Note: the PDK is modified. The flow below ran on ASAP7 with modified .lib files, in which the cells' delays, pin capacitances and power were randomly rescaled. The results are therefore not those of the original ASAP7. The other PDK files (.lef, .gds, wire RC) are unchanged.

[config.mk]
export PLATFORM = asap7
export DESIGN_NAME = cache_port_arbiter
export DESIGN_NICKNAME = d
export VERILOG_FILES = /design/src/rtl/cache_port_arbiter.sv
export SDC_FILE = /design/constraint.sdc
export NUM_CORES = 1
export LEC_CHECK = 0
export BC_NLDM_LIB_FILES = /design/modified/asap7sc7p5t_AO_RVT_FF_nldm_211120.lib /design/modified/asap7sc7p5t_INVBUF_RVT_FF_nldm_220122.lib /design/modified/asap7sc7p5t_OA_RVT_FF_nldm_211120.lib /design/modified/asap7sc7p5t_SIMPLE_RVT_FF_nldm_211120.lib /design/modified/asap7sc7p5t_SEQ_RVT_FF_nldm_220123.lib
export BUFFER_PORTS_ARGS = -buffer_cell BUFx2_ASAP7_75t_R
export CAP_MARGIN = 20
export CELL_PAD_IN_SITES_DETAIL_PLACEMENT = 2
export CELL_PAD_IN_SITES_GLOBAL_PLACEMENT = 2
export CORE_ASPECT_RATIO = 1.5
export CORE_MARGIN = 1.2
export CORE_UTILIZATION = 29
export CORNER = BC
export CTS_CLUSTER_DIAMETER = 20
export DETAILED_ROUTE_END_ITERATION = 16
export GPL_TIMING_DRIVEN = 0
export PLACE_DENSITY = 0.91
export SYNTH_ARGS = -nofsm -noshare
export SYNTH_HDL_FRONTEND = slang
export SYNTH_SLANG_ARGS = --single-unit
[constraint.sdc]
# times in ps, capacitances in fF
create_clock -name clk -period 220 [get_ports clk]
set_clock_uncertainty 5 [all_clocks]
set_input_delay 44 -clock clk [delete_from_list [all_inputs] [get_ports clk]]
set_output_delay 44 -clock clk [all_outputs]
set_load 1 [all_outputs]
[src/rtl/cache_port_arbiter.sv]
// cache_port_arbiter: round-robin two-port req/gnt/rvalid arbiter with response timeout and drain
module cache_port_arbiter #(
    parameter int ADDR_WIDTH = 32,
    parameter int DATA_WIDTH = 32,
    parameter int TIMEOUT_CYCLES = 64
) (
    input  logic                    clk,
    input  logic                    reset,
    input  logic                    p0_req_i,
    output logic                    p0_gnt_o,
    output logic                    p0_rvalid_o,
    input  logic [ADDR_WIDTH-1:0]   p0_addr_i,
    input  logic                    p0_we_i,
    input  logic [DATA_WIDTH/8-1:0] p0_be_i,
    input  logic [DATA_WIDTH-1:0]   p0_wdata_i,
    output logic [DATA_WIDTH-1:0]   p0_rdata_o,
    output logic                    p0_error_o,
    input  logic                    p1_req_i,
    output logic                    p1_gnt_o,
    output logic                    p1_rvalid_o,
    input  logic [ADDR_WIDTH-1:0]   p1_addr_i,
    input  logic                    p1_we_i,
    input  logic [DATA_WIDTH/8-1:0] p1_be_i,
    input  logic [DATA_WIDTH-1:0]   p1_wdata_i,
    output logic [DATA_WIDTH-1:0]   p1_rdata_o,
    output logic                    p1_error_o,
    output logic                    mem_req_o,
    output logic [ADDR_WIDTH-1:0]   mem_addr_o,
    output logic                    mem_we_o,
    output logic [DATA_WIDTH/8-1:0] mem_be_o,
    output logic [DATA_WIDTH-1:0]   mem_wdata_o,
    input  logic                    mem_gnt_i,
    input  logic                    mem_rvalid_i,
    input  logic [DATA_WIDTH-1:0]   mem_rdata_i,
    input  logic                    mem_error_i,
    output logic                    timeout_o
);
    localparam int CW = TIMEOUT_CYCLES > 0 ? $clog2(TIMEOUT_CYCLES + 1) : 1;
    localparam logic [CW-1:0] TMAX = CW'(TIMEOUT_CYCLES);
    typedef enum logic [1:0] {IDLE, REQ, RESP, DRAIN} state_t;
    state_t state, state_n;
    logic sel, ptr, win, gnt, resp_fire, to_fire, rv;
    logic [CW-1:0] cnt;
    always_comb begin
        win = (p0_req_i && p1_req_i) ? !ptr : p1_req_i;
        gnt = state == REQ && mem_gnt_i;
        resp_fire = state == RESP && mem_rvalid_i;
        to_fire = TIMEOUT_CYCLES != 0 && state == RESP && !mem_rvalid_i && cnt == TMAX;
        rv = resp_fire || to_fire;
        state_n = state;
        case (state)
            IDLE:    state_n = (p0_req_i || p1_req_i) ? REQ : IDLE;
            REQ:     state_n = mem_gnt_i ? RESP : REQ;
            RESP:    state_n = mem_rvalid_i ? IDLE : to_fire ? DRAIN : RESP;
            DRAIN:   state_n = mem_rvalid_i ? IDLE : DRAIN;
            default: state_n = IDLE;
        endcase
    end
    always_ff @(posedge clk) begin
        if (reset) begin
            state <= IDLE;
            sel <= 1'b0;
            ptr <= 1'b1;
            cnt <= '0;
            mem_addr_o <= '0;
            mem_we_o <= 1'b0;
            mem_be_o <= '0;
            mem_wdata_o <= '0;
            timeout_o <= 1'b0;
        end else begin
            state <= state_n;
            if (state == IDLE && (p0_req_i || p1_req_i)) begin
                sel <= win;
                mem_addr_o <= win ? p1_addr_i : p0_addr_i;
                mem_we_o <= win ? p1_we_i : p0_we_i;
                mem_be_o <= win ? p1_be_i : p0_be_i;
                mem_wdata_o <= win ? p1_wdata_i : p0_wdata_i;
            end
            if (gnt) begin
                ptr <= sel;
                cnt <= '0;
            end else if (state == RESP && !mem_rvalid_i && cnt != '1) begin
                cnt <= cnt + 1'b1;
            end
            if (to_fire) timeout_o <= 1'b1;
        end
    end
    assign mem_req_o = state == REQ;
    assign p0_gnt_o = gnt && !sel;
    assign p1_gnt_o = gnt && sel;
    assign p0_rvalid_o = rv && !sel;
    assign p1_rvalid_o = rv && sel;
    assign p0_rdata_o = (resp_fire && !sel) ? mem_rdata_i : '0;
    assign p1_rdata_o = (resp_fire && sel) ? mem_rdata_i : '0;
    assign p0_error_o = rv && !sel && (to_fire || mem_error_i);
    assign p1_error_o = rv && sel && (to_fire || mem_error_i);
endmodule
[asap7_excerpts/config.mk]
# Excerpt of asap7/config.mk
# The design's config.mk overrides what is set with ?=.
export DONT_USE_CELLS          = *x1p*_ASAP7* *xp*_ASAP7*
export DONT_USE_CELLS          += SDF* ICG*
export IO_PLACER_H             ?= M4
export IO_PLACER_V             ?= M5
export PLACE_DENSITY ?= 0.60
export MIN_ROUTING_LAYER       ?= M2
export MIN_CLK_ROUTING_LAYER   ?= M4
export MAX_ROUTING_LAYER       ?= M7
[asap7_excerpts/tech.lef]
# Excerpt of asap7/lef/asap7_tech_1x_201209.lef
LAYER M2
  TYPE ROUTING ;
  DIRECTION HORIZONTAL ;
  WIDTH 0.018 ;
  PITCH 0.045 0.036 ;
END M2
LAYER M3
  TYPE ROUTING ;
  DIRECTION VERTICAL ;
  PITCH 0.036 ;
  WIDTH 0.018 ;
END M3
LAYER M4
  TYPE ROUTING ;
  DIRECTION HORIZONTAL ;
  PITCH 0.048 ;
  WIDTH 0.024 ;
END M4
LAYER M5
  TYPE ROUTING ;
  DIRECTION VERTICAL ;
  PITCH 0.048 ;
  WIDTH 0.024 ;
END M5
LAYER M6
  TYPE ROUTING ;
  DIRECTION HORIZONTAL ;
  PITCH 0.064 ;
  WIDTH 0.032 ;
END M6
LAYER M7
  TYPE ROUTING ;
  DIRECTION VERTICAL ;
  PITCH 0.064 ;
  WIDTH 0.032 ;
  TYPE ROUTING ;
  DIRECTION VERTICAL ;
END M7
# Excerpt of asap7/lef/asap7sc7p5t_28_R_1x_220121a.lef
SITE asap7sc7p5t
  CLASS CORE ;
  SIZE 0.054 BY 0.270 ;
END asap7sc7p5t
[asap7_excerpts/setRC.tcl]
# Excerpt of asap7/setRC.tcl
# Resistance in kohm and capacitance in fF, per um of wire. Final timing uses extracted values instead.
set_layer_rc -layer M2 -resistance 4.62311E-02 -capacitance 1.84542E-01
set_layer_rc -layer M3 -resistance 3.63251E-02 -capacitance 1.53955E-01
set_layer_rc -layer M4 -resistance 2.03083E-02 -capacitance 1.89434E-01
set_layer_rc -layer M5 -resistance 1.93005E-02 -capacitance 1.71593E-01
set_layer_rc -layer M6 -resistance 1.18619E-02 -capacitance 1.76146E-01
set_layer_rc -layer M7 -resistance 1.25311E-02 -capacitance 1.47030E-01
set_wire_rc -signal -resistance 3.23151E-02 -capacitance 1.73323E-01
set_wire_rc -clock -resistance 5.13971E-02 -capacitance 1.44549E-01
[asap7_excerpts/modified/cells.lib]
/* Modified .lib (not the original ASAP7 values) */
/* Excerpt of the modified library that the flow read. It holds, for a selection of cell families,
   the type with the most total area after synthesis (run 1). Some cells of the worst setup path
   after synthesis (run 1) are included. Delay tables are given for some arcs of that path, cut to
   the rows and columns near its slews and loads. Further tables are examples, with their first few
   index points only. Units and nominal conditions, the same in each file, are given once.
   Everything else is left out. */
/* /design/modified/asap7sc7p5t_AO_RVT_FF_nldm_211120.lib (modified) */
library (asap7sc7p5t_AO_RVT_FF_nldm_211120) {
  delay_model : table_lookup;
  capacitive_load_unit (1,ff);
  leakage_power_unit : "1pW";
  time_unit : "1ps";
  voltage_unit : "1V";
  nom_voltage : 0.77;
  lu_table_template (delay_template_7x7_x1) {
    variable_1 : input_net_transition;
    variable_2 : total_output_net_capacitance;
  }
  power_lut_template (power_template_7x7_x1) {
    variable_1 : input_transition_time;
    variable_2 : total_output_net_capacitance;
  }
  cell (AOI21x1_ASAP7_75t_R) {
    area : 0.11664;
    leakage_power () {
      value : 88.8719;
    }
    pin (Y) {
      direction : output;
      function : "(!A1 * !B) + (!A2 * !B)";
      timing () {
        related_pin : "A1";
        timing_sense : negative_unate;
        timing_type : combinational;
        cell_rise (delay_template_7x7_x1) {
          index_1 ("5, 10");
          index_2 ("0.36, 0.72, 1.44");
          values ( \
            "6.68432, 7.84489, 10.0562", \
            "7.73735, 9.02756, 11.2772" \
          );
        }
      }
      internal_power () {
        related_pin : "B";
        when : "(!A1 * !A2)";
        rise_power (power_template_7x7_x1) {
          index_1 ("5, 10, 20");
          index_2 ("0.36, 0.72");
          values ( \
            "0.25984, 0.263666", \
            "0.255467, 0.25759", \
            "0.258863, 0.259622" \
          );
        }
      }
    }
    pin (A1) {
      direction : input;
      capacitance : 1.21499;
      rise_capacitance : 1.19881;
      fall_capacitance : 1.21499;
    }
    pin (A2) {
      direction : input;
      capacitance : 1.06797;
      rise_capacitance : 1.06706;
      fall_capacitance : 1.06797;
    }
    pin (B) {
      direction : input;
      capacitance : 1.21679;
      rise_capacitance : 1.21679;
      fall_capacitance : 1.21435;
    }
  }
}
/* /design/modified/asap7sc7p5t_INVBUF_RVT_FF_nldm_220122.lib (modified) */
library (asap7sc7p5t_INVBUF_RVT_FF_nldm_211120) {
  lu_table_template (delay_template_7x7_x1) {
    variable_1 : input_net_transition;
    variable_2 : total_output_net_capacitance;
  }
  cell (BUFx2_ASAP7_75t_R) {
    area : 0.0729;
    leakage_power () {
      value : 174.827;
    }
    pin (Y) {
      direction : output;
      function : "A";
    }
    pin (A) {
      direction : input;
      capacitance : 0.600124;
      rise_capacitance : 0.600124;
      fall_capacitance : 0.599774;
    }
  }
  cell (BUFx6f_ASAP7_75t_R) {
    area : 0.1458;
    pin (Y) {
      direction : output;
      function : "A";
      timing () {
        related_pin : "A";
        timing_sense : positive_unate;
        timing_type : combinational;
        cell_fall (delay_template_7x7_x1) {
          index_1 ("5, 10, 20");
          index_2 ("5.76, 11.52");
          values ( \
            "8.64045, 10.4219", \
            "9.73967, 11.5343", \
            "11.7551, 13.5168" \
          );
        }
      }
    }
    pin (A) {
      direction : input;
      capacitance : 1.38649;
      rise_capacitance : 1.38649;
      fall_capacitance : 1.3828;
    }
  }
  cell (INVx1_ASAP7_75t_R) {
    area : 0.04374;
    leakage_power () {
      value : 41.7487;
    }
    pin (Y) {
      direction : output;
      function : "!A";
    }
    pin (A) {
      direction : input;
      capacitance : 0.847808;
      rise_capacitance : 0.847761;
      fall_capacitance : 0.847808;
    }
  }
  cell (INVx2_ASAP7_75t_R) {
    area : 0.05832;
    pin (Y) {
      direction : output;
      function : "!A";
      timing () {
        related_pin : "A";
        timing_sense : negative_unate;
        timing_type : combinational;
        cell_rise (delay_template_7x7_x1) {
          index_1 ("5, 10");
          index_2 ("1.44, 2.88, 5.76");
          values ( \
            "3.86402, 5.39974, 8.45584", \
            "4.95919, 6.73812, 9.74102" \
          );
        }
      }
    }
    pin (A) {
      direction : input;
      capacitance : 1.63736;
      rise_capacitance : 1.63617;
      fall_capacitance : 1.63736;
    }
  }
}
/* /design/modified/asap7sc7p5t_OA_RVT_FF_nldm_211120.lib (modified) */
library (asap7sc7p5t_OA_RVT_FF_nldm_211120) {
  lu_table_template (delay_template_7x7_x1) {
    variable_1 : input_net_transition;
    variable_2 : total_output_net_capacitance;
  }
  power_lut_template (power_template_7x7_x1) {
    variable_1 : input_transition_time;
    variable_2 : total_output_net_capacitance;
  }
  cell (OA211x2_ASAP7_75t_R) {
    area : 0.11664;
    leakage_power () {
      value : 181.285;
    }
    pin (Y) {
      direction : output;
      function : "(A1 * B * C) + (A2 * B * C)";
      internal_power () {
        related_pin : "C";
        when : "(!A1 * A2 * B)";
        rise_power (power_template_7x7_x1) {
          index_1 ("5, 10, 20");
          index_2 ("1.44, 2.88");
          values ( \
            "0.215265, 0.220893", \
            "0.213269, 0.218706", \
            "0.210791, 0.215384" \
          );
        }
      }
    }
    pin (A1) {
      direction : input;
      capacitance : 0.557401;
      rise_capacitance : 0.552738;
      fall_capacitance : 0.557401;
    }
    pin (A2) {
      direction : input;
      capacitance : 0.587532;
      rise_capacitance : 0.587169;
      fall_capacitance : 0.587532;
    }
    pin (B) {
      direction : input;
      capacitance : 0.450128;
      rise_capacitance : 0.450128;
      fall_capacitance : 0.4432;
    }
    pin (C) {
      direction : input;
      capacitance : 0.460679;
      rise_capacitance : 0.460679;
      fall_capacitance : 0.452316;
    }
  }
  cell (OA21x2_ASAP7_75t_R) {
    area : 0.10206;
    pin (Y) {
      direction : output;
      function : "(A1 * B) + (A2 * B)";
      timing () {
        related_pin : "A1";
        timing_sense : positive_unate;
        timing_type : combinational;
        cell_rise (delay_template_7x7_x1) {
          index_1 ("10, 20, 40");
          index_2 ("1.44, 2.88");
          values ( \
            "17.5997, 20.2046", \
            "20.4832, 23.0613", \
            "24.7095, 27.3521" \
          );
        }
      }
    }
    pin (A1) {
      direction : input;
      capacitance : 0.636908;
      rise_capacitance : 0.628424;
      fall_capacitance : 0.636908;
    }
    pin (A2) {
      direction : input;
      capacitance : 0.667945;
      rise_capacitance : 0.667945;
      fall_capacitance : 0.667874;
    }
    pin (B) {
      direction : input;
      capacitance : 0.655411;
      rise_capacitance : 0.655411;
      fall_capacitance : 0.64813;
    }
  }
}
/* /design/modified/asap7sc7p5t_SIMPLE_RVT_FF_nldm_211120.lib (modified) */
library (asap7sc7p5t_SIMPLE_RVT_FF_nldm_250407) {
  lu_table_template (delay_template_7x7) {
    variable_1 : input_net_transition;
    variable_2 : total_output_net_capacitance;
  }
  cell (AND3x1_ASAP7_75t_R) {
    area : 0.08748;
    cell_leakage_power : 67.0616;
    leakage_power () {
      value : 67.0616;
    }
    pin (Y) {
      direction : output;
      function : "(A * B * C)";
      timing () {
        related_pin : "A";
        timing_sense : positive_unate;
        timing_type : combinational;
        cell_rise (delay_template_7x7) {
          index_1 ("10, 20, 40");
          index_2 ("1.44, 2.88, 5.76");
          values ( \
            "14.7291, 18.0169, 23.9417", \
            "16.6143, 19.9124, 25.8338", \
            "19.1593, 22.5425, 28.5838" \
          );
        }
      }
    }
    pin (A) {
      direction : input;
      capacitance : 0.679455;
      rise_capacitance : 0.678519;
      fall_capacitance : 0.679455;
    }
    pin (B) {
      direction : input;
      capacitance : 0.636945;
      rise_capacitance : 0.636945;
      fall_capacitance : 0.625327;
    }
    pin (C) {
      direction : input;
      capacitance : 0.671234;
      rise_capacitance : 0.671234;
      fall_capacitance : 0.658817;
    }
  }
  cell (AND5x1_ASAP7_75t_R) {
    area : 0.11664;
    pin (Y) {
      direction : output;
      function : "(A * B * C * D * E)";
      timing () {
        related_pin : "E";
        timing_sense : positive_unate;
        timing_type : combinational;
        cell_rise (delay_template_7x7) {
          index_1 ("10, 20, 40");
          index_2 ("5.76, 11.52, 23.04");
          values ( \
            "32.4839, 44.2585, 66.8139", \
            "33.2329, 45.0069, 67.5661", \
            "34.3427, 46.1568, 68.7154" \
          );
        }
      }
    }
    pin (A) {
      direction : input;
      capacitance : 0.588412;
      rise_capacitance : 0.586471;
      fall_capacitance : 0.588412;
    }
    pin (B) {
      direction : input;
      capacitance : 0.541881;
      rise_capacitance : 0.541881;
      fall_capacitance : 0.531344;
    }
    pin (C) {
      direction : input;
      capacitance : 0.540411;
      rise_capacitance : 0.540411;
      fall_capacitance : 0.528936;
    }
    pin (D) {
      direction : input;
      capacitance : 0.540076;
      rise_capacitance : 0.540076;
      fall_capacitance : 0.527972;
    }
    pin (E) {
      direction : input;
      capacitance : 0.582821;
      rise_capacitance : 0.582821;
      fall_capacitance : 0.569813;
    }
  }
  cell (NAND2x1_ASAP7_75t_R) {
    area : 0.08748;
    cell_leakage_power : 150.427;
    leakage_power () {
      value : 150.427;
    }
    pin (Y) {
      direction : output;
      function : "(!A) + (!B)";
      timing () {
        related_pin : "A";
        timing_sense : negative_unate;
        timing_type : combinational;
        cell_rise (delay_template_7x7) {
          index_1 ("5, 10");
          index_2 ("0.72, 1.44");
          values ( \
            "8.29779, 10.4402", \
            "10.0516, 12.2068" \
          );
        }
      }
    }
    pin (A) {
      direction : input;
      capacitance : 1.04661;
      rise_capacitance : 1.04661;
      fall_capacitance : 1.01395;
    }
    pin (B) {
      direction : input;
      capacitance : 1.04813;
      rise_capacitance : 1.04657;
      fall_capacitance : 1.04813;
    }
  }
  cell (OR4x1_ASAP7_75t_R) {
    area : 0.10206;
    cell_leakage_power : 140.678;
    leakage_power () {
      value : 140.678;
    }
    pin (Y) {
      direction : output;
      function : "(A) + (B) + (C) + (D)";
      timing () {
        related_pin : "A";
        timing_sense : positive_unate;
        timing_type : combinational;
        cell_rise (delay_template_7x7) {
          index_1 ("5, 10");
          index_2 ("0.72, 1.44, 2.88");
          values ( \
            "6.54492, 7.89626, 10.4306", \
            "7.48007, 8.83305, 11.3748" \
          );
        }
      }
    }
    pin (A) {
      direction : input;
      capacitance : 0.893425;
      rise_capacitance : 0.893425;
      fall_capacitance : 0.891317;
    }
    pin (B) {
      direction : input;
      capacitance : 0.834557;
      rise_capacitance : 0.818916;
      fall_capacitance : 0.834557;
    }
    pin (C) {
      direction : input;
      capacitance : 0.832774;
      rise_capacitance : 0.815546;
      fall_capacitance : 0.832774;
    }
    pin (D) {
      direction : input;
      capacitance : 0.857402;
      rise_capacitance : 0.838671;
      fall_capacitance : 0.857402;
    }
  }
}
/* /design/modified/asap7sc7p5t_SEQ_RVT_FF_nldm_220123.lib (modified) */
library (asap7sc7p5t_SEQ_RVT_FF_nldm_220123) {
  lu_table_template (delay_template_7x7) {
    variable_1 : input_net_transition;
    variable_2 : total_output_net_capacitance;
  }
  power_lut_template (passive_power_template_7x1) {
    variable_1 : input_transition_time;
  }
  cell (DFFHQNx1_ASAP7_75t_R) {
    area : 0.2916;
    leakage_power () {
      value : 293.861;
    }
    pin (QN) {
      direction : output;
      function : "IQN";
      timing () {
        related_pin : "CLK";
        timing_sense : non_unate;
        timing_type : rising_edge;
        cell_fall (delay_template_7x7) {
          index_1 ("5, 10");
          index_2 ("0.72, 1.44, 2.88");
          values ( \
            "29.9655, 33.2838, 38.6559", \
            "31.3838, 34.7049, 40.0784" \
          );
        }
      }
    }
    pin (CLK) {
      direction : input;
      capacitance : 0.678613;
      rise_capacitance : 0.672684;
      fall_capacitance : 0.678613;
      internal_power () {
        when : "(!D * !QN)";
        fall_power (passive_power_template_7x1) {
          index_1 ("5, 10, 20");
          values ( \
            "0.817531, 0.810932, 0.805058" \
          );
        }
      }
    }
    pin (D) {
      direction : input;
      capacitance : 0.807755;
      rise_capacitance : 0.807755;
      fall_capacitance : 0.805033;
    }
    ff (IQN,IQNN) {
      clocked_on : "CLK";
      next_state : "!D";
    }
  }
}
The following results are with the modified .lib, not the original.
Word level (Yosys, flattened, before mapping)
Cells that the tools add are included.
{ "totals": {"regBits": 81, "in_bits": 177, "out_inout_bits": 141} }
{ "op_classes": {"add_sub_neg": 1, "n_eq_ne": 5, "mux": 13, "reduce_logical": 23} }
{ "ops": {"columns": ["op", "n"], "rows": [
  ["2-to-1 mux 32 bit", 4],
  ["logical AND 1 bit", 15],
  ["case mux 2 bit (4 select lines)", 1],
  ["adder 7 x 1 -> 7 bit (second input constant)", 1],
  ["equality test 7 bit (second input constant)", 1],
  ["inequality test 7 bit (second input constant)", 1],
  ["2-to-1 mux 2 bit", 3],
  ["equality test 2 bit (second input constant)", 2],
  ["2-to-1 mux 1 bit", 4],
  ["2-to-1 mux 4 bit", 1],
  ["logical NOT 1 bit", 3],
  ["logical OR 1 bit", 3],
  ["equality test 2 x 1 -> 1 bit (second input constant)", 1],
  ["logical NOT 2 bit", 1],
  ["OR reduction 2 bit", 1]
]} }

Logic depth before layout (Yosys ltp)
Gate-level depths: netlist (run 1).
{ "logic_depth": {"ltp_word": 6, "mapped_depth": 7, "ltp_nobuf": 4} }

Worst setup path after synthesis (run 1)
No wires, ideal clock.
{ "synth_path": {"path_type": "register to output", "start": "reg state[1]", "end": "out p0_error_o", "arrival_time_ps": 116.8, "setup_slack_ps": 54.2, "path_stages_with_launch": 6, "path_cell_list": "DFFHQNx1 -> BUFx6f -> INVx2 -> AND3x1 -> AND5x1 -> OA21x2"} }
{ "synth_via": {"elab_chain_cells": 6, "elab_cells_between_ends": 8} }
{ "synth_rtl": {"columns": ["element", "line_no", "rtl"], "rows": [
  ["start: declaration", "41", "state_t state, state_n;"],
  ["start signal: assignment", "71", "state <= state_n;"],
  ["equality test 2 bit (*)", "47, 48", null],
  ["logical AND 1 bit (2 in a row)", "48", "to_fire = TIMEOUT_CYCLES != 0 && state == RESP && !mem_rvalid_i && cnt == TMAX;"],
  ["logical OR 1 bit", "49", "rv = resp_fire || to_fire;"],
  ["logical AND 1 bit", "95", "assign p0_error_o = rv && !sel && (to_fire || mem_error_i);"],
  ["logical AND 1 bit (*)", "95", null],
  ["end: declaration", "17", "output logic p0_error_o,"]
]} }
Every way passes the cells marked *; elsewhere a longest branch is shown, timed or not.

Worst setup path after layout (run 1)
{ "layout_path": {"start": "reg state[1]", "end": "out p1_rdata_o[28]"} }
{ "layout_via": {"elab_chain_cells": 4} }
{ "layout_rtl": {"columns": ["element", "line_no", "rtl"], "rows": [
  ["equality test 2 bit", "47", "resp_fire = state == RESP && mem_rvalid_i;"],
  ["logical AND 1 bit", "47", null],
  ["logical AND 1 bit", "94", "assign p1_rdata_o = (resp_fire && sel) ? mem_rdata_i : '0;"],
  ["2-to-1 mux 32 bit", "94", null],
  ["end: declaration", "25", "output logic [DATA_WIDTH-1:0] p1_rdata_o,"]
]} }
Every way passes these cells.

Use of the excerpt's cells after synthesis (run 1)
{ "synth_cells_by_type": {"columns": ["cell_type", "n", "total_area_um2"], "rows": [
  ["DFFHQNx1", 81, 23.620],
  ["AOI21x1", 142, 16.563],
  ["OA211x2", 72, 8.398],
  ["AND3x1", 69, 6.036],
  ["BUFx2", 64, 4.666],
  ["INVx1", 78, 3.412],
  ["OA21x2", 8, 0.816],
  ["OR4x1", 4, 0.408],
  ["BUFx6f", 2, 0.292],
  ["NAND2x1", 3, 0.262],
  ["AND5x1", 1, 0.117],
  ["INVx2", 2, 0.117],
  ["other types (11)", 97, 9.098],
  ["total", 623, 73.804]
]} }

Slew, load and delay along the worst setup path after synthesis (run 1)
No wires, ideal clock.
{ "synth_launch": {"path_type": "register to output", "launch_clk_at_ps": 0.0} }
{ "synth_arcs": {"columns": ["cell_type", "pins", "edges", "input_slew_ps", "fanout", "load_cap_fF", "arc_delay_ps", "t_out_ps"], "rows": [
  ["DFFHQNx1", "CLK to QN", "rise to fall", 0.0, 1, 1.38, 31.6, 31.6],
  ["BUFx6f", "A to Y", "fall to fall", 15.8, 9, 8.58, 11.8, 43.4],
  ["INVx2", "A to Y", "fall to rise", 7.1, 5, 4.21, 7.3, 50.7],
  ["AND3x1", "A to Y", "rise to rise", 11.1, 3, 2.30, 16.9, 67.6],
  ["AND5x1", "E to Y", "rise to rise", 13.8, 6, 3.89, 28.9, 96.6],
  ["OA21x2", "A1 to Y", "rise to rise", 22.7, 1, 1.00, 20.3, 116.8]
]} }
{ "synth_path_end": {"arrival_time_ps": 116.8, "required_time_ps": 171.0, "setup_slack_ps": 54.2} }

The following results are with the modified .lib, not the original.
==> reports/results.ini, run 1 <==
[yosys]
synthDistinctLibCells=23
syn_area_um2=73.80
yosys_warnings=1
synthAdderAreaFrac_pct=0
seq_area_frac_synth_pct=32.00
synth-async-reset-ratio_pct=0
syn_inst=623
netlist.area_leader.share_pct=32.00
synth-simple-area-share_pct=11.06
synthTopCellsByArea=DFFHQNx1, AOI21x1, OA211x2
synth_seq_cells=81
synth-xor-area-share_pct=0
synth_comb_area_leader=compound AO/OA/AOI/OAI gates
yosysTopAreaCell=DFFHQNx1
synth-compound-area-share_pct=45.08
synth-main-ff-cell=DFFHQNx1
syn_nets=800
avgSynthCellArea_um2=0.1185

[worst_setup_path]
worstPathMaxFanout=10
cp.required_ps=171
critical_path.startpoint=state[1]
crit_family=buffers and inverters
crit_type=reg2out
r2r-start=state[0]
cp.arrival_ps=163
worst-path-buf-inv=5
cpMostUsedCell=BUFx2
cp-start-kind=flip-flop
worstPathCellList=BUFx6f, INVx2, AND3x2, BUFx3, BUFx2, AND3x1, BUFx2
crit_slowest_cell=DFFHQNx1
slowest_delay_ps=36
end_kind=output pin

[floorplan]
core_area_um2=248.4
fp-row-count=71
initial_utilization_pct=29.71
die_h_um=21.94
io_pins=318
die_x_um=15.43
die_area_um2=338.4

[routing]
viasPerCell=6.671
first_pass_iters=4
antenna_left=0
vias=7311
drc=0
drt_iter0_drc=116
wl_per_cell_um=2.544
wl_um=2788

[clock_tree]
root_buffer=BUFx4
cts.sinks=81
cts_made_buffers=9
cts_resized=0
cts.clk_slew.worst_paths_ps=17
cts_max_path_buffers=2
cts_max_level=3
clkLatencyLatePin_ps=32
cts_tree=built
cts_hold_buf=0
cts_setup_buffers=0

[power_and_ir_drop]
vdd_drop_max_v=0.005286
leakagePower_nw=97.84
p_per_area_nw_per_um2=17050

[run]
maxCapViolations=0

[global_routing]
grt_max_degree=15
gr-total-overflow=0
grt_pass1_wl_um=4158
grt_usage_pct=9.750
grt_pass1_vias=7479

[sta]
tns_ps=0
drv_slew=0
finalHoldViolCount=0
finalWorstSetupSlack_ps=7.994
min_period_ps=212.0
setup_viol=0
fmax_mhz=4717
slew_headroom_pct=83.86
grt_setup_unrepaired=no
tightest_slew_ps=51.65
min_period_over_period_pct=96.37

[final_layout]
nets=1126
drive_gt1_share_pct=51.68
fillerInstances=1740
area_growth_pct=39.39
fin_util_pct=41.41
diodes=0

[worst_hold_path]
hp-start=p0_addr_i[5]
worst_hold_path_type=in2reg

[run_status]
outcome=finished clean

[placement]
pre_cts_ws_ps=29.55
dpl.hpwl_um=2308
portBuffers=315
gp_congestion=0.5487

## stage by stage
stage / instances / power, mW / instance area [µm²] / hold WS [ps]
5_1_grt: 1096 / 1.813 / 102.9 / 15.96
6_report: 1096 / 1.754 / 102.9 / 16.98
3_5_place_dp: 1080 / 1.367 / 100.9 / 34.70
2_1_floorplan: 623 / 1.133 / 73.80 / 32.74
4_1_cts: 1096 / 1.768 / 102.7 / 16.47
3_3_place_gp: 1080 / 1.359 / 100.9 / 33.69
## Yosys cell counts (4+ instances only)
master / n
AOI21x1: 142
DFFHQNx1: 81
INVx1: 78
OA211x2: 72
AO21x1: 71
AND3x1: 69
BUFx2: 64
OA21x2: 8
AND2x2: 6
OAI21x1: 6
OR4x1: 4
## state kept, by name, summed over array words and instances, names as in the netlist
register and count:
mem_addr_o 32, timeout_o 1, cnt 7, sel 1, mem_wdata_o 32, state 2, mem_be_o 4, ptr 1
mem_we_o 1
## per-layer routing
| layer | track usage (%) | routed length [µm] | share of wire [%] | vias to the layer above |
|---|---|---|---|---|
| M1 | - | - | - | 2842 |
| M2 | 17.32 | 916 | 33 | 3805 |
| M4 | 5.286 | 316 | 11 | 193 |
| M5 | 5.236 | 234 | 8.4 | 0 |
| M6 | 0 | 0 | 0 | 0 |
| M7 | 0 | 0 | 0 | - |
| M3 | 19.94 | 1320 | 47 | 471 |
## worst min-delay path, stage by stage
cell and delay (ps):
BUFx2 7, AOI21x1 9, AOI21x1 8
## worst paths after layout
path / to / slack [ps] / cells after the start
min reg2reg: cnt[6] / 35 / 1
max: p1_rdata_o[28] / 8 / 7
max reg2reg: mem_wdata_o[10] / 61 / 6
min: mem_addr_o[5] / 17 / 3
## layout make-up
type,instances,area (µm²),area share [%]
multi-input combinational,393,41.63,40.46
sequential,81,23.62,22.96
timing repair buffer,315,22.96,22.32
buffer,69,5.249,5.102
tap,142,4.141,4.025
inverter,80,3.528,3.430
clock buffer,10,1.006,0.9779
clock inverter,6,0.7436,0.7228
## layout by cell type (no fill, tap or decap)
cell | netlist | routed
AND3x2 | 0 | 1
CKINVDCx5p33 | 0 | 1
OAI21x1 | 6 | 6
AO31x2 | 1 | 1
INVx5 | 0 | 1
NAND2x1 | 3 | 3
OR5x1 | 1 | 1
INVx1 | 78 | 78
BUFx2 | 64 | 377
AOI211x1 | 2 | 2
AOI21x1 | 142 | 142
BUFx4 | 0 | 9
OR2x2 | 1 | 1
DFFHQNx1 | 81 | 81
INVx4 | 0 | 2
AND4x1 | 2 | 2
BUFx3 | 3 | 6
OA211x2 | 72 | 72
AO21x1 | 71 | 71
AND2x4 | 1 | 1
INVx3 | 0 | 2
OA21x2 | 8 | 8
INVx2 | 2 | 2
OR3x1 | 3 | 3
AND5x2 | 0 | 1
BUFx6f | 2 | 2
AND3x1 | 69 | 68
AND2x2 | 6 | 6
OR4x1 | 4 | 4
## kinds of logic (layout without fill, tap and decap cells)
logic type      Yosys count  after routing
compound gates          302            302
simple gates             91             91
buf+inv                 149            480
flops                    81             81
## where the power goes
part / internal (mW) / switching, mW
sequential: 0.722 / 0.0391
combinational: 0.268 / 0.311
clock: 0.142 / 0.271
Power figures use the tool's default switching activity.
==> run 2, diff against run 1 <==
--- a/config.mk
+++ b/config.mk
@@ -16,7 +16,6 @@
 export CORNER = BC
 export CTS_CLUSTER_DIAMETER = 20
 export DETAILED_ROUTE_END_ITERATION = 16
-export GPL_TIMING_DRIVEN = 0
 export PLACE_DENSITY = 0.91
 export SYNTH_ARGS = -nofsm -noshare
 export SYNTH_HDL_FRONTEND = slang
The following results are with the modified .lib, not the original.
==> reports/results.ini, run 2 (same netlist as run 1, synthesis figures left out) <==
[worst_setup_path]
crit_type=reg2out  ; unchanged
cp-start-kind=flip-flop  ; unchanged
crit_slowest_cell=DFFHQNx1  ; unchanged
cp.required_ps=171  ; about the same
worstPathMaxFanout=6  ; was 10
slowest_delay_ps=42  ; was 36 ps
worstPathCellList=INVx1, AND4x1, AND5x1, OA21x2, BUFx2  ; was BUFx6f, INVx2, AND3x2, BUFx3, BUFx2, AND3x1, BUFx2
cp.arrival_ps=167  ; was 163 ps
end_kind=output pin  ; unchanged

[routing]
viasPerCell=6.708  ; was 6.671
antenna_left=0  ; unchanged
first_pass_iters=4  ; unchanged
drc=0  ; unchanged
vias=7037  ; was 7,311
drt_iter0_drc=107  ; was 116
wl_um=2728  ; was 2788 µm
wl_per_cell_um=2.601  ; was 2.544 µm

[power_and_ir_drop]
p_per_area_nw_per_um2=18280  ; was 17,050 nW/µm²
vdd_drop_max_v=0.007164  ; was 0.005286 V
leakagePower_nw=96.04  ; was 97.84 nW

[clock_tree]
cts_made_buffers=9  ; unchanged
cts_max_path_buffers=2  ; unchanged
clkLatencyLatePin_ps=32  ; about the same
cts_tree=built  ; unchanged
root_buffer=BUFx4  ; unchanged
cts.sinks=81  ; unchanged
cts_hold_buf=0  ; unchanged
cts_max_level=3  ; unchanged
cts.clk_slew.worst_paths_ps=15  ; was 17 ps

[final_layout]
area_growth_pct=35.70  ; was 39.39%
final_area_um2=100.2  ; was 102.9 µm²
fillerInstances=1674  ; was 1,740
layout_commonest_cell=BUFx2  ; unchanged
diodes=0  ; unchanged
nets=1081  ; was 1,126
final_cell_mix=BUFx2, AOI21x1, DFFHQNx1, INVx1, OA211x2  ; unchanged
drive_gt1_share_pct=49.06  ; was 51.68%
top_regs=mem_addr_o x32, mem_wdata_o x32, cnt x7  ; unchanged

[floorplan]
die_h_um=21.94  ; unchanged
initial_utilization_pct=29.71  ; unchanged
io_pins=318  ; unchanged
die_x_um=15.43  ; unchanged
core_area_um2=248.4  ; unchanged
die_area_um2=338.4  ; unchanged
fp-row-count=71  ; unchanged

[sta]
min_period_over_period_pct=98.05  ; was 96.37%
drv_slew=0  ; unchanged
tightest_slew_ps=90.69  ; was 51.65 ps
setup_viol=0  ; unchanged
tns_ps=0  ; unchanged
slew_headroom_pct=71.66  ; was 83.86%
fmax_mhz=4636  ; was 4717 MHz
finalHoldViolCount=0  ; unchanged
min_period_ps=215.7  ; was 212.0 ps

[placement]
portBuffers=317  ; was 315
place_area_um2=98.02  ; was 100.9 µm²
gp_congestion=0.5482  ; was 0.5487
dpl.hpwl_um=2177  ; was 2308 µm

[global_routing]
grt_pass1_wl_um=4096  ; was 4158 µm
use_m3_pct=20.25  ; was 19.94%
grt_pass1_vias=7330  ; was 7,479
grt_usage_pct=9.575  ; was 9.750%
m4_usage_pct=4.737  ; was 5.286%
grt_max_degree=48  ; was 15
grt.m2_usage_pct=16.68  ; was 17.32%
grt_busiest_layer=M3  ; unchanged
gr-total-overflow=0  ; unchanged

[run]
maxCapViolations=0  ; unchanged

[run_status]
outcome=finished clean  ; unchanged

[worst_hold_path]
worst_hold_path_type=in2reg  ; unchanged

[run 2: cell count changes in the layout (fill, tap and decap cells not counted), moves of 2 or more]
cell and delta:
BUFx24 +2, BUFx6f +4, BUFx3 +11, INVx4 -2
BUFx2 -60
[run 2: per-stage QoR]
step                      power, mW  setup slack (ps)  hold slack, ps  instances  util (%)
final                         1.831             4.294           18.80       1049     40.31
after global routing          1.889           -0.9261           16.75       1049     40.31
after CTS                     1.846             3.636           16.59       1048     40.27
after detailed placement      1.340             29.70           35.03       1034     39.45
after global placement        1.333             30.57           33.59       1034     39.45
after floorplan               1.133             54.15           32.74        623         -
[run 2: report_power, final]
group / switching, mW / total [mW] / internal, mW
Sequential: 0.0398 / 0.763 / 0.723
Clock: 0.241 / 0.517 / 0.276
Combinational: 0.302 / 0.551 / 0.249
[run 2: critical path: cells and delay by family, from the launching register on]
family	cells	cell delay [ps]
and+or+nand+nor	2	48
DFF	1	42
AOI/OAI and AO/OA	1	21
buffers and inverters	2	22
[run 2: worst paths after layout]
check | from | end | slack (ps) | cells after the start
worst max-delay path | cnt[6] | p0_error_o | 4 | 5
worst min register to register | cnt[6] | cnt[6] | 36 | 1
worst min-delay path | p0_be_i[0] | mem_be_o[0] | 19 | 3
worst max register to register | state[1] | mem_be_o[1] | 44 | 6
[run 2: what timing repair did]
item	4_1_cts	5_1_grt
setup endpoints to repair	0	2
gates resized for setup	0	1
setup buffers	0	1
[run 2: area by class of cell]
cell class                 count  area [µm²]  area share (%)
timing repair buffer         339       25.38           25.35
multi-input combinational    393       41.44           41.37
clock buffer                  12       1.881           1.878
inverter                      80       3.528           3.523
tap                          142       4.141           4.135
sequential                    81       23.63           23.60
clock inverter                 2      0.1458          0.1456
[run 2: metal layers]
metal	part of all wire, %	vias to the layer above	wire (µm)
M1	-	2750	-
M2	32	3666	883
M3	49	427	1337
M4	10	192	273
M5	8.5	2	233
M6	0	0	0
M7	0	-	0
==> run 3, diff against run 2 <==
--- a/config.mk
+++ b/config.mk
@@ -6,17 +6,17 @@
 export NUM_CORES = 1
 export LEC_CHECK = 0
 export BC_NLDM_LIB_FILES = /design/modified/asap7sc7p5t_AO_RVT_FF_nldm_211120.lib /design/modified/asap7sc7p5t_INVBUF_RVT_FF_nldm_220122.lib /design/modified/asap7sc7p5t_OA_RVT_FF_nldm_211120.lib /design/modified/asap7sc7p5t_SIMPLE_RVT_FF_nldm_211120.lib /design/modified/asap7sc7p5t_SEQ_RVT_FF_nldm_220123.lib
-export BUFFER_PORTS_ARGS = -buffer_cell BUFx2_ASAP7_75t_R
 export CAP_MARGIN = 20
 export CELL_PAD_IN_SITES_DETAIL_PLACEMENT = 2
 export CELL_PAD_IN_SITES_GLOBAL_PLACEMENT = 2
 export CORE_ASPECT_RATIO = 1.5
 export CORE_MARGIN = 1.2
-export CORE_UTILIZATION = 29
+export CORE_UTILIZATION = 36
 export CORNER = BC
 export CTS_CLUSTER_DIAMETER = 20
 export DETAILED_ROUTE_END_ITERATION = 16
-export PLACE_DENSITY = 0.91
+export DONT_BUFFER_PORTS = 1
+export PLACE_DENSITY = 0.84
 export SYNTH_ARGS = -nofsm -noshare
 export SYNTH_HDL_FRONTEND = slang
 export SYNTH_SLANG_ARGS = --single-unit
==> constraint.sdc (replaced) <==
# times in ps, capacitances in fF
create_clock -name clk -period 200 [get_ports clk]
set_clock_uncertainty 5 [all_clocks]
set_input_delay 40 -clock clk [delete_from_list [all_inputs] [get_ports clk]]
set_output_delay 40 -clock clk [all_outputs]
set_load 1 [all_outputs]
The following results are with the modified .lib, not the original.
==> reports/results.ini, run 3 (same netlist as run 1, synthesis figures left out) <==
[floorplan]
die_x_um=14.09  ; was 15.43 µm
fp-row-count=64  ; was 71
core_area_um2=200.6  ; was 248.4 µm²
die_h_um=19.94  ; was 21.94 µm
io_pins=318  ; unchanged
initial_utilization_pct=36.79  ; was 29.71%
die_area_um2=280.9  ; was 338.4 µm²

[routing]
viasPerCell=7.989  ; was 6.708
m3RoutedLength_um=1073  ; was 1337 µm
drt_iter0_drc=216  ; was 107
drc=0  ; unchanged
first_pass_iters=4  ; unchanged
wl_m4_um=300  ; was 273 µm
wl_um=2242  ; was 2728 µm
wl_m2_um=660  ; was 883 µm
wl_per_cell_um=3.110  ; was 2.601 µm
antenna_left=0  ; unchanged
vias=5760  ; was 7,037

[worst_setup_path]
cp.required_ps=155  ; was 171 ps
r2r_slack_ps=28  ; was 44 ps
cp.arrival_ps=173  ; was 167 ps
crit_slowest_cell=DFFHQNx1  ; unchanged
worstPathCellList=INVx2, AND3x1, BUFx12, AND3x1  ; was INVx1, AND4x1, AND5x1, OA21x2, BUFx2
end_kind=output pin  ; unchanged
reg2regPathDepth=6  ; unchanged
cp-start-kind=flip-flop  ; unchanged
regToRegEndpoint=mem_addr_o[6]  ; was mem_be_o[1]
crit_type=reg2out  ; unchanged
cpMostUsedCell=AND3x1
slowest_delay_ps=40  ; was 42 ps
r2r-start=state[1]  ; unchanged
worstPathMaxFanout=67  ; was 6

[placement]
gp_congestion=0.5668  ; was 0.5482
dpl.hpwl_um=1735  ; was 2177 µm
place_area_um2=74.62  ; was 98.02 µm²
pre_cts_ws_ps=33.94  ; was 29.70 ps
portBuffers=0  ; was 317

[final_layout]
layout_commonest_cell=AOI21x1  ; was BUFx2
drive_gt1_share_pct=22.43  ; was 49.06%
area_growth_pct=5.057  ; was 35.70%
final_area_um2=77.54  ; was 100.2 µm²
diodes=0  ; unchanged
nets=765  ; was 1,081
top_regs=mem_addr_o x32, mem_wdata_o x32, cnt x7  ; unchanged
fin_util_pct=38.65  ; was 40.31%
final_cell_mix=AOI21x1, DFFHQNx1, INVx1, OA211x2, AO21x1  ; was BUFx2, AOI21x1, DFFHQNx1, INVx1, OA211x2

[power_and_ir_drop]
vdd_drop_max_v=0.007520  ; was 0.007164 V
p_per_area_nw_per_um2=23600  ; was 18,280 nW/µm²
leakagePower_nw=66.04  ; was 96.04 nW

[sta]
setup_viol=49  ; was 0
min_period_ps=218.3
min_period_over_period_pct=109.2
tns_ps=-562.3  ; was 0 ps
drv_slew=0  ; unchanged
tightest_slew_ps=124.2  ; was 90.69 ps
fmax_mhz=4581
grt_setup_unrepaired=yes
finalHoldViolCount=0  ; unchanged
finalWorstSetupSlack_ps=-18.30  ; was 4.294 ps
slew_headroom_pct=61.20  ; was 71.66%

[run_status]
outcome=finished, violations left  ; was finished clean
violations=negative setup slack

[clock_tree]
cts_max_path_buffers=2  ; unchanged
cts_hold_buf=0  ; unchanged
cts_max_level=3  ; unchanged
cts_tree=built  ; unchanged
cts.sinks=81  ; unchanged
clkLatencyLatePin_ps=32  ; about the same
cts_made_buffers=9  ; unchanged
cts.clk_slew.worst_paths_ps=17  ; was 15 ps
root_buffer=BUFx4  ; unchanged

[run]
maxCapViolations=0  ; unchanged

[global_routing]
grt_usage_pct=9.347  ; was 9.575%
grt_pass1_wl_um=3261  ; was 4096 µm
gr-total-overflow=0  ; unchanged
grt_max_degree=73  ; was 48
grt_pass1_vias=5829  ; was 7,330

[worst_hold_path]
whs_path_depth=2  ; was 3
worst_hold_path_type=in2reg  ; unchanged
holdPathEnd=mem_wdata_o[19]  ; was mem_be_o[0]
hp-start=p0_wdata_i[19]  ; was p0_be_i[0]

[run 3: changes by cell type in the layout (fill, tap and decap cells not counted)]
cell	before	now
AND2x4	1	2
BUFx3	17	12
AND3x2	0	1
BUFx2	317	0
AND3x1	69	68
AND5x2	0	1
AND2x2	6	5
AND5x1	1	0
BUFx12	0	1
BUFx10	0	1
INVx3	2	5
BUFx6f	6	9
[run 3: where the power goes]
part	internal (mW)	total [mW]	switching, mW
clock	0.298	0.576	0.278
sequential	0.795	0.841	0.0456
combinational	0.146	0.413	0.267
[run 3: metal layers]
layer  global-route usage (%)  up-vias  share of wire [%]
M4                      5.528      162                 13
M3                      19.43      466                 48
M6                          0        0                  0
M7                          0        -                  0
M2                      15.64     3012                 29
M1                          -     2120                  -
M5                      5.211        0                9.3
[run 3: area by class of cell]
| class | count | area [µm²] |
|---|---|---|
| Clock inverter | 5 | 0.3645 |
| Sequential cell | 81 | 23.63 |
| Fill cell | 1204 | 123.1 |
| Timing Repair Buffer | 23 | 2.799 |
| Inverter | 80 | 3.528 |
| Clock buffer | 11 | 1.793 |
| Multi-Input combinational cell | 393 | 41.68 |
| Tap cell | 128 | 3.732 |
[run 3: worst max-delay path by stage]
stage                     cells after the start  startpoint             to
final                                         4    state[1]  p0_rdata_o[6]
after global routing                          5    state[1]     p0_error_o
after CTS                                     5    state[1]     p1_error_o
after detailed placement                      4      cnt[6]     p0_error_o
after global placement                        4      cnt[6]     p0_error_o
after floorplan                               5    state[1]     p0_error_o
[run 3: what timing repair did]
action | 4_1_cts | 5_1_grt
setup buffers | 1 | 3
pin swaps | 0 | 3
gates resized for setup | 1 | 8
setup endpoints to repair | 4 | 45
cloned | 0 | 0
[run 3: critical path, delay by kind of cell, from the launching register on]
| family | cells | cell delay (ps) |
|---|---|---|
| buf+inv | 2 | 24 |
| flops | 1 | 40 |
| simple gates | 2 | 37 |
[run 3: metrics by stage]
stage / instances / hold slack [ps] / total power, mW
final: 721 / 6.411 / 1.830
after global routing: 721 / 4.237 / 1.884
after CTS: 718 / 5.005 / 1.838
after detailed placement: 701 / 35.27 / 1.274
after global placement: 701 / 34.04 / 1.263
after floorplan: 623 / 32.74 / 1.247
